## src/rtl/uart_pkg.sv

```systemverilog
// rtl/uart_pkg.sv - shared UART types and default constants for the RX and TX paths
package uart_pkg;

  localparam int UART_OVERSAMPLE_DEF = 16;
  localparam int UART_DATA_BITS_DEF  = 8;

  typedef enum logic [2:0] {
    IDLE,
    START,
    DATA,
    PARITY,
    STOP
  } rx_state_t;

endpackage

```

## src/rtl/uart_sync.sv

```systemverilog
// rtl/uart_sync.sv - multi-flop synchronizer for an idle-high asynchronous input
module uart_sync #(
  parameter int STAGES = 2
) (
  input  logic clk,
  input  logic rst,
  input  logic d,
  output logic q
);

  logic [STAGES-1:0] chain;

  // shift the raw input through the chain; reset to the line's idle level
  always_ff @(posedge clk) begin
    if (rst) begin
      chain <= '1;
    end else begin
      chain[0] <= d;
      for (int i = 1; i < STAGES; i++) begin
        chain[i] <= chain[i-1];
      end
    end
  end

  assign q = chain[STAGES-1];

endmodule

```

## src/rtl/uart_rx.sv

```systemverilog
// rtl/uart_rx.sv - oversampling 8N1 UART receiver with holding register; optional parity via UART_RX_PARITY_EN
module uart_rx
  import uart_pkg::*;
#(
  parameter int DATA_BITS   = UART_DATA_BITS_DEF,
  parameter int OVERSAMPLE  = UART_OVERSAMPLE_DEF,
  parameter int SYNC_STAGES = 2
) (
  input  logic                 clk,
  input  logic                 rst,
  input  logic                 baud_tick,
  input  logic                 rx,
  output logic [DATA_BITS-1:0] rx_data,
  output logic                 rx_valid,
  input  logic                 rx_ready,
  output logic                 frame_err,
  output logic                 overrun_err,
  output logic                 parity_err,
  output logic                 busy
);

  localparam int TW = $clog2(OVERSAMPLE);
  localparam int BW = (DATA_BITS > 1) ? $clog2(DATA_BITS) : 1;
  localparam logic [TW-1:0] TICK_MID  = TW'(OVERSAMPLE / 2 - 1);
  localparam logic [TW-1:0] TICK_LAST = TW'(OVERSAMPLE - 1);
  localparam logic [BW-1:0] BIT_LAST  = BW'(DATA_BITS - 1);

  rx_state_t            state, state_d;
  logic [TW-1:0]        tick_cnt, tick_d;
  logic [BW-1:0]        bit_cnt, bit_d;
  logic [DATA_BITS-1:0] shreg, shreg_d;
  logic                 rxs;
  logic                 frame_done;
  logic                 par_ok;
  logic                 good;

  uart_sync #(.STAGES(SYNC_STAGES)) u_sync (
    .clk (clk),
    .rst (rst),
    .d   (rx),
    .q   (rxs)
  );

`ifdef UART_RX_PARITY_EN
  logic par_bit, par_d;

  // received parity bit register
  always_ff @(posedge clk) begin
    if (rst) par_bit <= 1'b0;
    else     par_bit <= par_d;
  end

  // even parity: data bits plus the parity bit must XOR to zero
  assign par_ok = ~(^{shreg, par_bit});
`else
  assign par_ok = 1'b1;
`endif

  // next-state logic: every decision is taken on a baud_tick using the synced line
  always_comb begin
    state_d    = state;
    tick_d     = tick_cnt;
    bit_d      = bit_cnt;
    shreg_d    = shreg;
    frame_done = 1'b0;
`ifdef UART_RX_PARITY_EN
    par_d      = par_bit;
`endif
    if (baud_tick) begin
      case (state)
        IDLE: begin
          if (!rxs) begin
            state_d = START;
            tick_d  = '0;
          end
        end
        START: begin
          if (tick_cnt == TICK_MID) begin
            if (!rxs) begin
              state_d = DATA;
              tick_d  = '0;
              bit_d   = BIT_LAST;
            end else begin
              state_d = IDLE;
            end
          end else begin
            tick_d = tick_cnt + 1'b1;
          end
        end
        DATA: begin
          if (tick_cnt == TICK_LAST) begin
            shreg_d = {rxs, shreg[DATA_BITS-1:1]};
            tick_d  = '0;
            if (bit_cnt == '0) begin
`ifdef UART_RX_PARITY_EN
              state_d = PARITY;
`else
              state_d = STOP;
`endif
            end else begin
              bit_d = bit_cnt - 1'b1;
            end
          end else begin
            tick_d = tick_cnt + 1'b1;
          end
        end
        PARITY: begin
`ifdef UART_RX_PARITY_EN
          if (tick_cnt == TICK_LAST) begin
            par_d   = rxs;
            tick_d  = '0;
            state_d = STOP;
          end else begin
            tick_d = tick_cnt + 1'b1;
          end
`else
          state_d = IDLE;
`endif
        end
        STOP: begin
          // return to IDLE at mid stop bit so a back-to-back start edge is caught
          if (tick_cnt == TICK_LAST) begin
            frame_done = 1'b1;
            state_d    = IDLE;
          end else begin
            tick_d = tick_cnt + 1'b1;
          end
        end
        default: state_d = IDLE;
      endcase
    end
  end

  // state, counter and shift register update
  always_ff @(posedge clk) begin
    if (rst) begin
      state    <= IDLE;
      tick_cnt <= '0;
      bit_cnt  <= '0;
      shreg    <= '0;
    end else begin
      state    <= state_d;
      tick_cnt <= tick_d;
      bit_cnt  <= bit_d;
      shreg    <= shreg_d;
    end
  end

  assign good = frame_done && rxs && par_ok;

  // holding register: a same-cycle accept frees the slot for the new byte
  always_ff @(posedge clk) begin
    if (rst) begin
      rx_data     <= '0;
      rx_valid    <= 1'b0;
      frame_err   <= 1'b0;
      overrun_err <= 1'b0;
    end else begin
      frame_err   <= frame_done && !rxs;
      overrun_err <= 1'b0;
      if (good) begin
        if (!rx_valid || rx_ready) begin
          rx_data  <= shreg;
          rx_valid <= 1'b1;
        end else begin
          overrun_err <= 1'b1;
        end
      end else if (rx_valid && rx_ready) begin
        rx_valid <= 1'b0;
      end
    end
  end

`ifdef UART_RX_PARITY_EN
  // parity error pulses alongside frame_err when both are bad
  always_ff @(posedge clk) begin
    if (rst) parity_err <= 1'b0;
    else     parity_err <= frame_done && !par_ok;
  end
`else
  assign parity_err = 1'b0;
`endif

  assign busy = (state != IDLE);

endmodule

```

## config.mk

```make
export PLATFORM = asap7
export DESIGN_NAME = uart_rx
export DESIGN_NICKNAME = d
export VERILOG_FILES = /design/src/rtl/uart_pkg.sv /design/src/rtl/uart_sync.sv /design/src/rtl/uart_rx.sv
export SDC_FILE = /design/constraint.sdc
export NUM_CORES = 1
export LEC_CHECK = 0
export ABC_AREA = 0
export BUFFER_PORTS_ARGS = -buffer_cell BUFx2_ASAP7_75t_R
export CORE_MARGIN = 2
export CORE_UTILIZATION = 50
export CORNER = BC
export DETAILED_ROUTE_END_ITERATION = 6
export PLACE_DENSITY = 0.81
export SLEW_MARGIN = 20
export SYNTH_ARGS = -nofsm -noshare
export SYNTH_HDL_FRONTEND = slang
export SYNTH_HIERARCHICAL = 1
export SYNTH_MINIMUM_KEEP_SIZE = 0
export SYNTH_SLANG_ARGS = --single-unit
```

## constraint.sdc

```tcl
# times in ps, capacitances in fF
create_clock -name clk -period 435 [get_ports clk]
set_clock_uncertainty 15 [all_clocks]
set_input_delay 21.75 -clock clk [delete_from_list [all_inputs] [get_ports clk]]
set_output_delay 21.75 -clock clk [all_outputs]
set_load 1 [all_outputs]
```

---- Word-level counts from Yosys, hierarchy flattened ----
Cells that the tools add are included.
operators by class
  $add $sub $neg .......................... 2
  equal/unequal tests ..................... 14
  mux-type cells .......................... 24
  bitwise logic cells ..................... 1
  reduce and logical (&&, ||, !) cells .... 19
operator list
  kind                   count
  $mux W3                9
  $mux W4                4
  $ne A2 B2 Y1 const B   8
  $pmux W4 S4            1
  $pmux W3 S4            1
  $reduce_and A6 Y1      2
  $mux W1                7
  $logic_not A3 Y1       2
  $pmux W3 S2            1
  $reduce_and A3 Y1      2
  $add A4 B1 Y4 const B  1
  $eq A4 B3 Y1 const B   1
  $eq A4 B4 Y1 const B   1
  $reduce_and A2 Y1      2
  $reduce_bool A2 Y1     2
  $reduce_bool A4 Y1     1
  $eq A3 B1 Y1 const B   1
  $eq A3 B2 Y1 const B   1
  $eq A3 B3 Y1 const B   1
  $logic_and A1 B1 Y1    3
  $reduce_bool A3 Y1     1
  $sub A3 B1 Y3 const B  1
  $logic_not A1 Y1       2
  $mux W2                1
  4 further kinds        4
storage, ports and cells
  register bits ........................... 31
  output and inout bits ................... 13
  logic and storage cells ................. 69

---- Depth between registers and ports, before layout ----
  word-level depth ........................ 7
  gate-level depth with buffers ........... 8
  mapped depth without buffers ............ 5

---- By module ----
Netlist, hierarchy kept.
by module, submodules not included
  module     instances  cells each  area an instance (sq um)
  uart_rx    1          174         22.264
  uart_sync  1          6           0.846

---- Worst setup path after synthesis ----
No wires, ideal clock.
  path kind ............................... flip-flop to flip-flop
  start point ............................. reg tick_cnt[1]
  end point ............................... reg bit_cnt[1]
  library setup time ...................... 10.1 ps
  data arrival time ....................... 179.8 ps
  data required time ...................... 409.9 ps
  path slack .............................. 230.1 ps
  cell stages (with the launch flop) ...... 6
  period minus slack after synthesis ...... 204.9 ps
  path through ............................ DFFHQNx1 -> NOR3x2 -> AND2x4 -> OA221x2 -> OA211x2 -> OA211x2
between the ends
  cells in the longest elaborated chain, start to end .. 3
  elaborated cells on any way between the ends .. 5
  classes of those cells .................. 4 x eq/ne; 1 x reduce/logical
RTL lines
  item                                          RTL line                      text
  start, declared                               uart_rx.sv:29                 logic [TW-1:0] tick_cnt, tick_d;
  start signal, assigned                        uart_rx.sv:143                tick_cnt <= tick_d;
  $eq A4 B4 Y1 or $eq A4 B3 Y1 (tied branches)  uart_rx.sv:91, uart_rx.sv:78
  $ne A2 B2 Y1 (no line)                        --
  $reduce_and A6 Y1 (no line) *                 --
  end signal, assigned                          uart_rx.sv:144                bit_cnt <= bit_d;
  end, declared                                 uart_rx.sv:30                 logic [BW-1:0] bit_cnt, bit_d;
Mark *: on every way between the ends. The rest lies on a longest branch, timed or not.
A chain may end at the register's enable or synchronous reset.

---- Final worst setup path ----
  start point ............................. reg tick_cnt[0]
  end point ............................... reg rx_data[0]
between the ends
  cells in the longest elaborated chain, start to end .. 6
RTL lines
  item                         RTL line        text
  $eq A4 B4 Y1                 uart_rx.sv:122  if (tick_cnt == TICK_LAST) begin
  $mux W1                      uart_rx.sv:122
  $mux W1                      uart_rx.sv:70   case (state)
  $mux W1                      uart_rx.sv:69   if (baud_tick) begin
  $logic_and A1 B1 Y1          uart_rx.sv:149  assign good = frame_done && rxs && par_ok;
  $reduce_and A2 Y1 (no line)  --
  end signal, assigned         uart_rx.sv:163  rx_data <= shreg;
  end, declared                uart_rx.sv:13   output logic [DATA_BITS-1:0] rx_data,
No other way between the ends.

==> run_results.csv <==
group,metric,value,unit
status,run_status,"completed",
timing,final-max-slew-violation-count,0,
global_route,first_global_vias,1492,
timing,worst-slew-pin-transition,114,ps
power,p_int,0.152,mW
power,totalPowerFinal,0.201,mW
timing,grt_setup_unrepaired,"no",
logic_synthesis,synthesis.yosys.warnings,33,
power,worst_supply_voltage_drop_on_vdd,1790,uV
power,clockPowerShare,38.4,%
routing,remaining_drc_errors,0,
worst_setup_path,critPathSlowestCell,"DFFHQNx1",
worst_setup_path,worstSetupStartpointType,"flop",
flow_run,maxCapViolations,0,
floorplanning,initial_utilization,53.3,%
logic_synthesis,synth_simple_gate_area_share,27.3,%
logic_synthesis,ys_ff_latch,31,
global_route,grt_first_pass_wirelength,652,um
logic_synthesis,synthesized_instance_count,180,
final_layout,n_antenna_cell,0,
worst_setup_path,startpoint,"tick_cnt[0]",
worst_setup_path,worst_setup_path_category,"flop to flop",
placement,dp.cells,232,
cts,cts-htree-levels,2,
global_route,grtUsageTotal,4.33,%
worst_setup_path,critical_path.top_delay_family,"simple AND/OR/NAND/NOR gates",
final_layout,final_layout_size_suffix_gt1_share,37.9,%
cts,cts-buffers-inserted,5,
final_layout,area_growth,11.0,%
timing,relSlewSlack,64.3,%
logic_synthesis,yosysSeqAreaShare,39.1,%
worst_setup_path,timing.reg2reg.worst_path_depth,5,
worst_setup_path,worstPathMaxFanout,9,
logic_synthesis,ys_top_cells_by_area,"DFFHQNx1 39%, OA211x2 13%, NAND2x1 7.2%, INVx1 5.7%, OR3x1 4.9%",
final_layout,post-route-util,59.1,%
min_path,worstHoldStart,"baud_tick",
timing,period_share,53.8,%
logic_synthesis,synth_compound_gate_area_share,21.4,%
power,power_leakage,16.0,nW
routing,avgRoutedWirePerCell,1.57,um
cts,clkSinkCount,31,
worst_setup_path,worstPathCellList,"NOR3x2 > NAND2x1 > OR5x1 > NOR2x1 > OA211x2",
worst_setup_path,timing.rr.end,"rx_data[0]",
logic_synthesis,synthesis.nets,185,
worst_setup_path,end_kind,"flop",
logic_synthesis,post_synthesis_share_of_cell_area_spent_on_full_adders_half_adders_and_majority_gates,0,%
final_layout,mostFrequentLayoutCells,"31 x DFFHQNx1, 30 x INVx1, 27 x BUFx2, 25 x OA211x2, 19 x NAND2x1",
min_path,timing.hold.worst.class,"primary input to flop",
timing,fmax,4280,MHz
routing,number_of_drc_markers_in_iteration_0,50,
timing,setup_viol,0,
routing,antenna_violating_nets_post_route,0,
cts,later_pin_clock_latency_in_the_skew_report,38,ps
logic_synthesis,yosys.area.top_type_share,39.1,%
floorplanning,total_core_area,43.4,um2
final_layout,fill_cells,211,
final_layout,layout_commonest_cell,"DFFHQNx1",
power,switchingPower,0.0491,mW
timing,timing.final.ws_setup,201,ps
floorplanning,placementRows,24,
floorplanning,pin_count,18,
placement,preCtsSetupSlack,200,ps
routing,first_pass_iters,3,
routing,via_per_inst,6.53,
cts,cts.repair.resized,0,
logic_synthesis,synth.lib_cells_used.distinct,30,
power,combinationalPowerShare,7.1,%
worst_setup_path,regToRegSetupSlack,201,ps
power,power_density,7820,nW/um2
logic_synthesis,synth_comb_area_leader,"simple AND/OR/NAND/NOR gates",
worst_setup_path,critPathMaxStageDelay,62,ps
logic_synthesis,syn_area_per_cell,0.128,um2
logic_synthesis,synth_xor_xnor_area_share,0.694,%
timing,setup_total_negative_slack,0,ps
cts,clockBufferDepth,2,
logic_synthesis,synth_largest_area_cell,"DFFHQNx1",
worst_setup_path,rr_startpoint,"tick_cnt[0]",
worst_setup_path,arrival,249,ps
placement,placement.io_buffers,16,
cts,number_of_buffers_added_for_setup_after_cts,0,
cts,path_clk_slew,23,ps
timing,hold_viol,0,
final_layout,final_net_count,202,
cts,cts-root-buf,"BUFx2",
cts,cts_tree,"done",
min_path,timing.hold.worst_path_depth,3,
routing,wirelength,385,um
power,seq_power_share,54.5,%
global_route,grt-ovfl-total,0,
global_route,grt_start_max_net_pins,28,
floorplanning,die_w,10.8,um
placement,place_congestion,0.489,
worst_setup_path,cp_num_buf_inv,0,
floorplanning,dieArea,117,um2
worst_setup_path,critPathRequiredTime,450,ps
power,sw_frac_of_total,24.5,%
logic_synthesis,post_synth_instance_area,23.1,um2
floorplanning,die_y,10.8,um
timing,post-route-min-period,234,ps
min_path,worstHoldEndpoint,"frame_err",
placement,detailedPlacementHpwl,280,um
final_layout,final-instance-count-excl-fill,246,
routing,via_count,1607,
==> worst register-to-register path: stages (launching register included) <==
cell and delay, ps:
DFFHQNx1 62, NOR3x2 22, NAND2x1 12, OR5x1 55
NOR2x1 34, OA211x2 27
==> sequential cells by signal (all words and copies together) (netlist names), 2 cells and up <==
| register | cells |
|---|---|
| tick_cnt | 4 |
| u_sync/chain | 2 |
| bit_cnt | 3 |
| state | 3 |
| shreg | 8 |
| rx_data | 8 |
==> through the flow <==
step,instance area (um2),hold WS [ps]
after floorplan,23.1,5.90
after global placement,24.4,16.1
after detailed placement,24.4,16.1
after CTS,25.7,0.122
after global routing,25.7,0.0787
final,25.7,0.592
==> kinds of logic (layout without fill, tap and decap cells) <==
kind of cell           Yosys count  after routing
AO/OA/AOI/OAI                   39             39
other                            1              1
AND/OR/NAND/NOR                 65             65
flip-flops                      31             31
buffers and inverters           43             61
XOR/XNOR                         1              1
==> cell usage after synthesis <==
cell / instances
DFFHQNx1: 31
INVx1: 30
OA211x2: 25
NAND2x1: 19
OR3x1: 13
NOR2x1: 8
AND3x1: 7
AO21x1: 5
BUFx2: 5
BUFx6f: 4
AND4x2: 3
AND5x1: 3
OR4x1: 3
AND2x2: 2
AND2x4: 2
AO31x2: 2
BUFx3: 2
OA21x2: 2
OAI21x1: 2
OR2x2: 2
AO211x2: 1
BUFx4f: 1
INVx2: 1
NAND2x2: 1
NOR3x2: 1
OA221x2: 1
OA31x2: 1
OR5x1: 1
TIELOx1: 1
XNOR2x2: 1
==> power groups by stage <==
stage / Combinational (mW) / Sequential, mW / Clock [mW]
6_report: 0.0143 / 0.109 / 0.0770
5_1_grt: 0.0150 / 0.109 / 0.0806
4_1_cts: 0.0143 / 0.109 / 0.0771
3_5_place_dp: 0.0131 / 0.114 / 0
3_3_place_gp: 0.0129 / 0.114 / 0
2_1_floorplan: 0.0136 / 0.113 / 0
==> worst max path at each step <==
stage                            end  depth (start not counted)
after floorplan           bit_cnt[1]                          5
after global placement    bit_cnt[1]                          5
after detailed placement  bit_cnt[1]                          5
after CTS                 bit_cnt[1]                          5
after global routing      rx_data[3]                          5
final                     rx_data[0]                          5
==> metal layers <==
| metal | part of all wire [%] | wire length (um) | track usage [%] | vias up |
|---|---|---|---|---|
| M1 | - | - | - | 642 |
| M2 | 36 | 140 | 8.67 | 866 |
| M3 | 52 | 200 | 8.87 | 79 |
| M4 | 7.8 | 30 | 1.84 | 20 |
| M5 | 3.4 | 13 | 1.60 | 0 |
| M6 | 0 | 0 | 0 | 0 |
| M7 | 0 | 0 | 0 | - |
==> timing repair <==
item,CTS,global route
hold endpoints to repair,8,0
hold buffers,6,0
setup endpoints to repair,0,0
==> cell type report <==
cell class / instances / area, um2 / share of cell area (%)
clock inverters: 1 / 0.0729 / 0.284
well taps: 48 / 1.40 / 5.45
multi-input cells: 105 / 11.4 / 44.5
repair buffers: 22 / 1.60 / 6.25
flip-flops and latches: 31 / 9.04 / 35.2
clock buffers: 7 / 0.714 / 2.78
tie cells: 1 / 0.0437 / 0.170
inverters: 31 / 1.37 / 5.34
Note: power is estimated with default switching activity, not from simulation.
